### src/rtl/mod_updown_counter.sv
// Modulo-MODULUS up/down counter with parallel load, synchronous clear,
// combinational terminal count, a registered wrap pulse and a sticky
// overflow flag. Arithmetic is modulo MODULUS, so q never reaches MODULUS
// even when MODULUS is smaller than 2**WIDTH.
module mod_updown_counter #(
  parameter int WIDTH   = 4,
  parameter int MODULUS = 16
) (
  input  logic             clk,
  input  logic             rst,
  input  logic             en,
  input  logic             up,
  input  logic             load,
  input  logic [WIDTH-1:0] load_val,
  input  logic             clr,
  output logic [WIDTH-1:0] q,
  output logic             tc,
  output logic             wrap,
  output logic             ovf
);

  // Highest legal count and the unit step, both sized to the register.
  localparam logic [WIDTH-1:0] MAX_VAL = WIDTH'(MODULUS - 1);
  localparam logic [WIDTH-1:0] ZERO    = '0;
  localparam logic [WIDTH-1:0] ONE     = WIDTH'(1);

  logic [WIDTH-1:0] q_q, q_d;
  logic             wrap_q, wrap_d;
  logic             ovf_q, ovf_d;

  logic at_top, at_bottom;

  assign at_top    = (q_q == MAX_VAL);
  assign at_bottom = (q_q == ZERO);

  // Next-state selection with priority clr > load > en; idle holds q.
  always_comb begin
    q_d    = q_q;
    wrap_d = 1'b0;
    ovf_d  = ovf_q;
    if (clr) begin
      q_d   = ZERO;
      ovf_d = 1'b0;
    end else if (load) begin
      // Out-of-range load values saturate at the top of the range.
      q_d = (load_val > MAX_VAL) ? MAX_VAL : load_val;
    end else if (en) begin
      if (up) begin
        if (at_top) begin
          q_d    = ZERO;
          wrap_d = 1'b1;
          ovf_d  = 1'b1;
        end else begin
          q_d = q_q + ONE;
        end
      end else begin
        if (at_bottom) begin
          q_d    = MAX_VAL;
          wrap_d = 1'b1;
          ovf_d  = 1'b1;
        end else begin
          q_d = q_q - ONE;
        end
      end
    end
  end

  // State registers; reset clears count and flags without waiting for clk.
  always_ff @(posedge clk or negedge rst) begin
    if (!rst) begin
      q_q    <= ZERO;
      wrap_q <= 1'b0;
      ovf_q  <= 1'b0;
    end else begin
      q_q    <= q_d;
      wrap_q <= wrap_d;
      ovf_q  <= ovf_d;
    end
  end

  // Terminal count looks at the live enable and direction, zero latency.
  assign tc   = en & ((up & at_top) | (~up & at_bottom));
  assign q    = q_q;
  assign wrap = wrap_q;
  assign ovf  = ovf_q;

endmodule

### config.mk
export PLATFORM = asap7
export DESIGN_NAME = mod_updown_counter
export DESIGN_NICKNAME = d
export VERILOG_FILES = /design/src/rtl/mod_updown_counter.sv
export SDC_FILE = /design/constraint.sdc
export NUM_CORES = 1
export LEC_CHECK = 0
export BUFFER_PORTS_ARGS = -buffer_cell BUFx4_ASAP7_75t_R
export CAP_MARGIN = 40
export CORE_MARGIN = 1.2
export CORE_UTILIZATION = 35
export CORNER = TC
export DETAILED_ROUTE_END_ITERATION = 8
export PLACE_DENSITY = 0.57
export SYNTH_ARGS = -nofsm -noshare
export SYNTH_HDL_FRONTEND = slang
export SYNTH_SLANG_ARGS = --single-unit
### constraint.sdc
# times in ps, capacitances in fF
create_clock -name clk -period 315 [get_ports clk]
set_clock_uncertainty 20 [all_clocks]
set_input_delay 31.5 -clock clk [delete_from_list [all_inputs] [get_ports clk]]
set_output_delay 31.5 -clock clk [all_outputs]
set_load 10 [all_outputs]
==> impl_metrics.env, run 1 <==
export IMPL_clkSlewWorstSetupHoldPaths_ps=13
export IMPL_required_ps=264
export IMPL_critPathSlowestCell="DFFASRHQNx1"
export IMPL_fin_util_pct=56.2
export IMPL_multi_input_area_um2=3.69
export IMPL_grtUsageTotal_pct=4.09
export IMPL_clock_sinks=6
export IMPL_dp_final_hpwl_um=111
export IMPL_p_per_area_nw_per_um2=6680
export IMPL_ys_types=28
export IMPL_drv_slew=0
export IMPL_worstSkewPairLatency_ps=36
export IMPL_p_leak_nw=7.40
export IMPL_ys_ff_latch=6
export IMPL_fmax_mhz=3380
export IMPL_drc=0
export IMPL_status="finished clean"
export IMPL_clock_path_buffers=2
export IMPL_wl_per_cell_um=1.27
export IMPL_grt_pass1_vias=512
export IMPL_maxCapViolCount=0
export IMPL_critPathArrivalTime_ps=244
export IMPL_vias=534
export IMPL_synthArstFlopShare_pct=100
export IMPL_post_dp_cell_area_um2=9.27
export IMPL_ff2ff_setup_slack_ps=74
export IMPL_routed_wl_m4_um=11
export IMPL_die_w_um=6.72
export IMPL_htree_num_levels=1
export IMPL_row_count=15
export IMPL_hold_viol=0
export IMPL_syn_avg_cell_area_um2=0.131
export IMPL_cp_slowest_stage_delay_ps=87
export IMPL_drive_gt1_share_pct=51.9
export IMPL_r2r_end="q[1]"
export IMPL_p_sw_mw=0.0258
export IMPL_crit_path_end_kind="output port"
export IMPL_numCtsBuffers=3
export IMPL_final_min_clock_period_ps=296
export IMPL_ys_seq_area_share_pct=34.7
export IMPL_m3_wirelength_um=56
export IMPL_syn_area_um2=6.55
export IMPL_hp_class="in -> async"
export IMPL_synth_top_cell_area_share_pct=34.7
export IMPL_synthFlopType="DFFASRHQNx1"
export IMPL_fin_ws_ps=19.5
export IMPL_synth_largest_area_cell="DFFASRHQNx1"
export IMPL_die_h_um=6.72
export IMPL_tightest_slew_ps=74.0
export IMPL_p_clk_share_pct=27.6
export IMPL_ant_nets=0
export IMPL_sw_frac_of_total_pct=39.8
export IMPL_seq_area_um2=2.27
export IMPL_path_cells="INVx5 > AND5x1 > OA21x2 > BUFx4"
export IMPL_syn_instance_count=50
export IMPL_p_int_mw=0.0391
export IMPL_period_share_pct=93.8
export IMPL_vias_per_cell=4.99
export IMPL_r2r_start="q[0]"
export IMPL_gr_total_overflow=0
export IMPL_grt_max_degree=9
export IMPL_syn2layout_area_growth_pct=48.3
export IMPL_fill_cells=106
export IMPL_coreArea_um2=17.3
export IMPL_num_antenna_cells=0
export IMPL_crit_fanout=6
export IMPL_combinationalPowerShare_pct=42.5
export IMPL_cts_tree="done"
export IMPL_rsz0062_at_grt="no"
export IMPL_cts_root_buf="BUFx2"
export IMPL_nNetsFinal=89
export IMPL_relSlewSlack_pct=76.9
export IMPL_path_buf_inv=2
export IMPL_first_pass_iters=2
export IMPL_post_place_ws_ps=60.1
export IMPL_setup_viol=0
export IMPL_portBuffers=16
export IMPL_wl_m2_um=58
export IMPL_setup_tns_ps=0
export IMPL_drtIter0Drc=13
export IMPL_path_delay_family="flip-flops"
export IMPL_startpoint_type="flip-flop"
export IMPL_worstSetupPathType="reg -> out"
export IMPL_stdcell_area_um2=9.71
export IMPL_place_gp_congestion=0.453
export IMPL_ir_drop_uv=1890
export IMPL_worst_r2r_path_depth=4
export IMPL_dieArea_um2=45.2
export IMPL_grt_first_pass_wirelength_um=216
export IMPL_initial_core_util_pct=37.9
export IMPL_io_pins=17
export IMPL_synthTopCellsByArea="DFFASRHQNx1 35%, AND2x2 5.3%, AND4x2 5.3%, INVx1 4.7%, OA21x2 4.7%"
export IMPL_total_power_mw=0.0648
export IMPL_yosysWarnings=1
export IMPL_seqPwrFrac_pct=29.9
export IMPL_wirelength_um=136
-- cells in the mapped netlist, types with 2 or more instances --
master and instances:
AND5x1 2, DFFASRHQNx1 6, AND4x2 3, OA21x2 3
INVx1 7, NOR2x1 2, AND4x1 2, AND2x2 4
OAI21x1 2
-- state kept, by name, indices dropped and copies added, names as in the netlist --
| name | flops |
|---|---|
| ovf | 1 |
| q | 4 |
| wrap | 1 |
-- power by group through the flow --
stage | sequential, mW | clock [mW] | combinational, mW
after floorplan | 0.0194 | 0 | 0.0183
after global placement | 0.0197 | 0 | 0.0271
after detailed placement | 0.0197 | 0 | 0.0270
after CTS | 0.0194 | 0.0181 | 0.0277
after global routing | 0.0196 | 0.0193 | 0.0287
final | 0.0194 | 0.0179 | 0.0276
-- cell families (layout without fill, tap and decap cells) --
| family | Yosys count | in the layout | share of synthesized area (%) |
|---|---|---|---|
| and+or+nand+nor | 21 | 21 | 33.4 |
| buffers and inverters | 10 | 32 | 8.24 |
| AOI/OAI and AO/OA | 9 | 9 | 15.4 |
| DFF | 6 | 6 | 34.7 |
| xor gates and xnor gates | 3 | 3 | 7.57 |
| other | 1 | 6 | 0.668 |
-- per-stage QoR --
step	hold slack [ps]	instances
6_report	6.23	107
5_1_grt	6.18	107
4_1_cts	6.28	107
3_5_place_dp	12.0	101
3_3_place_gp	12.0	101
2_1_floorplan	-9.66	55
-- timing repair --
action,4_1_cts,5_1_grt
hold endpoints to repair,8,0
setup buffers,0,0
resized for setup,0,0
hold buffers,3,0
-- how the worst max path moves through the flow --
stage	slack [ps]	cells past startpoint	endpoint	from
floorplan	39	3	tc	q[3]
global placement	61	4	tc	q[0]
detailed placement	60	4	tc	q[0]
CTS	19	4	tc	q[0]
global route	13	4	tc	q[0]
finish	19	4	tc	q[0]
-- worst reg2reg max path: cells and delay by family, from the launching register on --
kind             cells  stage delay (ps)
AND/OR/NAND/NOR      1               19
AO/OA/AOI/OAI        1               30
flip-flops           1               87
XOR/XNOR             2               69
-- cells in the final DEF, fill, tap and decap left out --
cell          n
AOI21x1       1
OA21x2        3
OR3x1         1
INVx5         1
XOR2x2        1
AND2x2        4
AND4x1        2
AO221x1       1
AND5x1        2
OA211x2       1
AND4x2        3
OR2x2         1
INVx1         7
INVx3         1
OR4x1         1
INVx2         1
NOR2x1        2
AND3x1        1
AO21x1        1
XNOR2x2       1
OAI21x1       2
BUFx4        16
NAND2x1       1
XNOR2x1       1
AND2x4        1
DFFASRHQNx1   6
BUFx2         6
TIEHIx1       6
NAND3x1       1
OR5x1         1
-- metal layers --
metal	vias up	part of all wire (%)	GRT usage, %
M1	221	-	-
M2	273	43	8.61
M3	27	41	6.90
M4	13	8.1	1.55
M5	0	7.4	3.29
M6	0	0	0
M7	-	0	0
-- layout make-up --
type | instances | area share, %
Multi-Input combinational cell | 33 | 38.0
Sequential cell | 6 | 23.4
Timing Repair Buffer | 19 | 19.1
Tap cell | 30 | 9.01
Inverter | 10 | 5.56
Tie cell | 6 | 2.70
Clock buffer | 3 | 2.25
No activity file was read; power rests on OpenSTA's default activity.
==> run 2: changes to the inputs <==
- CTS_BUF_LIST: not set -> BUFx8_ASAP7_75t_R BUFx16f_ASAP7_75t_R
- SKIP_CTS_REPAIR_TIMING: not set -> 1
- clock period: 315 -> 280 ps (I/O delays scaled with it)
==> run 2 against run 1 <==
Compared with the run above:
- sequential share of layout area decreased by 2.3 points
- combinational power increased by 28%
- the flow now finishes with violations (negative hold slack)
- critical path depth fell by 1
- final cell count rose by 5.6%
- power rose by 59%
- count of clock-buffer cells in the layout did not move
- utilization rose by 6.1 points
- die area unchanged
- register-to-register slack got worse by 47 ps
- clock power grew to 2.6 times the previous value
- largest power group is now the clock network
- non-clock buffer count is 6 higher
- via count up 8.4%
==> impl_metrics.env, run 2 (synthesis results as in run 1) <==
export IMPL_ant_nets=0
export IMPL_row_count=15
export IMPL_worstSkewPairLatency_ps=41
export IMPL_dieArea_um2=45.2
export IMPL_numCtsBuffers=3
export IMPL_crit_path_start="q[0]"
export IMPL_tightest_slew_ps=69.0
export IMPL_crit_path_end_kind="output port"
export IMPL_place_gp_congestion=0.453
export IMPL_final_common_cell="BUFx4"
export IMPL_ff2ff_setup_slack_ps=27
export IMPL_final_min_clock_period_ps=275
export IMPL_grt_first_pass_wirelength_um=213
export IMPL_mostFrequentLayoutCells="15 x BUFx4, 7 x INVx1, 6 x DFFASRHQNx1, 6 x TIEHIx1, 6 x BUFx3"
export IMPL_fmax_mhz=3630
export IMPL_fin_util_pct=62.3
export IMPL_htree_num_levels=1
export IMPL_nNetsFinal=95
export IMPL_r2r_start="q[0]"
export IMPL_maxCapViolCount=0
export IMPL_crit_end="tc"
export IMPL_vias_per_cell=5.12
export IMPL_die_h_um=6.72
export IMPL_relSlewSlack_pct=78.4
export IMPL_first_pass_iters=2
export IMPL_hp_class="in -> async"
export IMPL_largest_reg_flops=4
export IMPL_dp_final_hpwl_um=111
export IMPL_startpoint_type="flip-flop"
export IMPL_r2r_end="q[1]"
export IMPL_hold_viol=1
export IMPL_grt_pass1_vias=511
export IMPL_initial_core_util_pct=37.9
export IMPL_clkSlewWorstSetupHoldPaths_ps=9
export IMPL_period_share_pct=98.4
export IMPL_p_per_area_nw_per_um2=9600
export IMPL_violations="negative hold slack"
export IMPL_ir_drop_uv=2590
export IMPL_num_antenna_cells=0
export IMPL_stdcell_area_um2=10.8
export IMPL_critPathSlowestCell="DFFASRHQNx1"
export IMPL_path_cells="AND5x1 > OA21x2 > BUFx6f"
export IMPL_dpl_cell_count=101
export IMPL_io_pins=17
export IMPL_critPathArrivalTime_ps=227
export IMPL_drive_gt1_share_pct=56.6
export IMPL_grt_max_degree=9
export IMPL_post_dp_cell_area_um2=9.27
export IMPL_clock_path_buffers=2
export IMPL_cp_slowest_stage_delay_ps=82
export IMPL_wl_per_cell_um=1.37
export IMPL_vias=579
export IMPL_drc=0
export IMPL_clock_sinks=6
export IMPL_setup_viol=0
export IMPL_drtIter0Drc=4
export IMPL_required_ps=232
export IMPL_worstSetupPathType="reg -> out"
export IMPL_crit_fanout=6
export IMPL_gr_total_overflow=0
export IMPL_fin_cells=113
export IMPL_rsz0062_at_grt="no"
export IMPL_syn2layout_area_growth_pct=64.4
export IMPL_finalHoldWorstSlack_ps=-0.00216
export IMPL_p_leak_nw=8.95
export IMPL_status="finished with violations"
export IMPL_die_w_um=6.72
export IMPL_worst_r2r_path_depth=5
export IMPL_fill_cells=106
export IMPL_cts_tree="done"
export IMPL_grtUsageTotal_pct=4.02
export IMPL_portBuffers=16
export IMPL_drv_slew=0
export IMPL_wirelength_um=155
export IMPL_coreArea_um2=17.3
export IMPL_cts_root_buf="BUFx8"
## run 2: cell types whose count changed in the layout (fill, tap and decap cells not counted)
cell,before,now
BUFx8,0,3
AND5x2,0,1
BUFx6f,0,1
BUFx4,16,15
BUFx3,0,6
BUFx2,6,3
AND5x1,2,1
## run 2: metal layers
metal	track usage, %	wire length (um)	vias up
M7	0	0	-
M6	0	0	0
M5	2.99	9	0
M4	1.55	12	11
M3	7.12	71	30
M2	8.28	61	305
M1	-	-	233
## run 2: critical path, delay by kind of cell, from the launching register on
| kind | cells | cell delay [ps] |
|---|---|---|
| flip-flops | 1 | 82 |
| AND/OR/NAND/NOR | 1 | 53 |
| AO/OA/AOI/OAI | 1 | 27 |
| buffers and inverters | 1 | 22 |
## run 2: cell type report
type / count / area, um^2 / share of cell area [%]
multi-input combinational: 33 / 3.86 / 35.9
timing repair buffer: 25 / 2.42 / 22.5
sequential: 6 / 2.27 / 21.1
tap: 30 / 0.875 / 8.13
inverter: 10 / 0.539 / 5.01
clock buffer: 3 / 0.525 / 4.88
tie: 6 / 0.262 / 2.44
## run 2: how the worst min path moves through the flow
stage               start    to
finish                rst   ovf
floorplan             rst   ovf
global placement      rst   ovf
CTS                   rst   ovf
detailed placement    rst  wrap
global route          rst  q[3]
## run 2: power by group
part           switching (mW)  internal [mW]  leakage (nW)
combinational          0.0185         0.0169          7.31
clock                  0.0104         0.0361         0.716
sequential            0.00256         0.0189         0.922
total                  0.0315         0.0718          8.95
## run 2: metrics by stage
step                      setup TNS [ps]  total power, mW  worst slack [ps]
final                                  0            0.103              4.57
after global routing                   0            0.107             0.511
after CTS                          -16.0           0.0992             -16.0
after detailed placement               0           0.0526              28.6
after global placement                 0           0.0526              29.9
after floorplan                        0           0.0424              7.27
==> run 3: changes to the inputs <==
- PLACE_DENSITY: 0.57 -> 0.6
==> run 3 against run 2 <==
Compared with the run above:
- the flow still finishes with violations (negative hold slack)
- critical path depth is 2 higher
- sequential power is 5% lower
- count of clock-buffer cells in the layout stayed put
- critical path type unchanged
==> impl_metrics.env, run 3 (synthesis results as in run 1) <==
export IMPL_drc=0
export IMPL_drive_gt1_share_pct=55.4
export IMPL_largest_reg_flops=4
export IMPL_stdcell_area_um2=10.6
export IMPL_vias_per_cell=5.15
export IMPL_critPathSlowestCell="DFFASRHQNx1"
export IMPL_gr_total_overflow=0
export IMPL_coreArea_um2=17.3
export IMPL_clock_sinks=6
export IMPL_wl_per_cell_um=1.21
export IMPL_worstSetupPathType="reg -> out"
export IMPL_rsz0062_at_grt="no"
export IMPL_clock_path_buffers=2
export IMPL_post_place_ws_ps=27.2
export IMPL_status="finished with violations"
export IMPL_worstSkewPairLatency_ps=41
export IMPL_required_ps=232
export IMPL_critPathArrivalTime_ps=226
export IMPL_post_dp_cell_area_um2=9.36
export IMPL_cp_slowest_stage_delay_ps=53
export IMPL_ir_drop_uv=2350
export IMPL_mostFrequentLayoutCells="15 x BUFx4, 7 x INVx1, 6 x DFFASRHQNx1, 6 x TIEHIx1, 6 x BUFx3"
export IMPL_numCtsBuffers=3
export IMPL_drtIter0Drc=1
export IMPL_initial_core_util_pct=37.9
export IMPL_p_per_area_nw_per_um2=9670
export IMPL_cts_tree="done"
export IMPL_final_min_clock_period_ps=274
export IMPL_die_w_um=6.72
export IMPL_row_count=15
export IMPL_dp_final_hpwl_um=112
export IMPL_num_antenna_cells=0
export IMPL_fin_cells=113
export IMPL_dieArea_um2=45.2
export IMPL_violations="negative hold slack"
export IMPL_ant_nets=0
export IMPL_ff2ff_setup_slack_ps=40
export IMPL_final_common_cell="BUFx4"
export IMPL_p_leak_nw=8.88
export IMPL_grt_pass1_vias=526
export IMPL_vias=582
export IMPL_relSlewSlack_pct=86.6
export IMPL_nNetsFinal=95
export IMPL_fin_ws_ps=6.09
export IMPL_period_share_pct=97.8
export IMPL_grt_first_pass_wirelength_um=213
export IMPL_io_pins=17
export IMPL_place_gp_congestion=0.470
export IMPL_hold_viol=6
export IMPL_path_cells="BUFx3 > INVx5 > AND5x1 > OA21x2 > BUFx6f"
export IMPL_finalHoldWorstSlack_ps=-0.532
export IMPL_crit_path_end_kind="output port"
export IMPL_grt_max_degree=9
export IMPL_fmax_mhz=3650
export IMPL_startpoint_type="flip-flop"
export IMPL_crit_fanout=5
export IMPL_setup_viol=0
export IMPL_htree_num_levels=1
export IMPL_first_pass_iters=2
export IMPL_dpl_cell_count=102
export IMPL_tightest_slew_ps=43.0
export IMPL_die_h_um=6.72
export IMPL_setup_tns_ps=0
export IMPL_maxCapViolCount=0
export IMPL_syn2layout_area_growth_pct=61.7
export IMPL_cts_root_buf="BUFx8"
export IMPL_drv_slew=0
export IMPL_grtUsageTotal_pct=3.89
export IMPL_path_delay_family="buffers and inverters"
export IMPL_clkSlewWorstSetupHoldPaths_ps=9
export IMPL_hp_class="in -> async"
export IMPL_wirelength_um=137
export IMPL_portBuffers=16
export IMPL_path_buf_inv=3
run 3: cell types whose count changed in the layout (fill, tap and decap cells not counted):
cell    previous run  this run
AND5x2             1         0
AND5x1             1         2
run 3: power by group:
part	total [mW]	internal [mW]	switching (mW)	leakage, nW
clock network	0.0462	0.0361	0.0102	0.716
logic	0.0356	0.0168	0.0188	7.24
registers	0.0205	0.0189	0.00157	0.922
run 3: area by class of cell:
class	instances	area, um^2
fillers	99	6.69
multi-input cells	33	3.69
repair buffers	25	2.42
flip-flops and latches	6	2.27
well taps	30	0.875
inverters	10	0.539
clock buffers	3	0.525
tie cells	6	0.262
run 3: worst register-to-register path: stages, from the launching register on:
cell and delay [ps]:
DFFASRHQNx1 53, BUFx3 28, BUFx3 22, XOR2x2 33
AND2x4 19, XNOR2x1 21, OA211x2 27
run 3: stage by stage:
step	total power, mW	util (%)
2_1_floorplan	0.0424	-
3_5_place_dp	0.0531	54.2
6_report	0.102	61.3
3_3_place_gp	0.0533	54.2
4_1_cts	0.0993	57.2
5_1_grt	0.106	61.3
run 3: per-layer routing:
layer	GRT usage, %	wire length, um	vias up
M4	1.94	16	11
M7	0	0	-
M1	-	-	233
M5	2.79	6	0
M6	0	0	0
M2	7.52	46	306
M3	7.05	68	32
run 3: final timing paths:
kind                            start   end  cells past startpoint
worst min-delay path              rst  q[1]                      3
min in group clk                  clr   ovf                      3
worst max register to register   q[0]  q[1]                      6
worst max-delay path             q[0]    tc                      5
worst min register to register    ovf   ovf                      1
max in group asynchronous         rst   ovf                      3
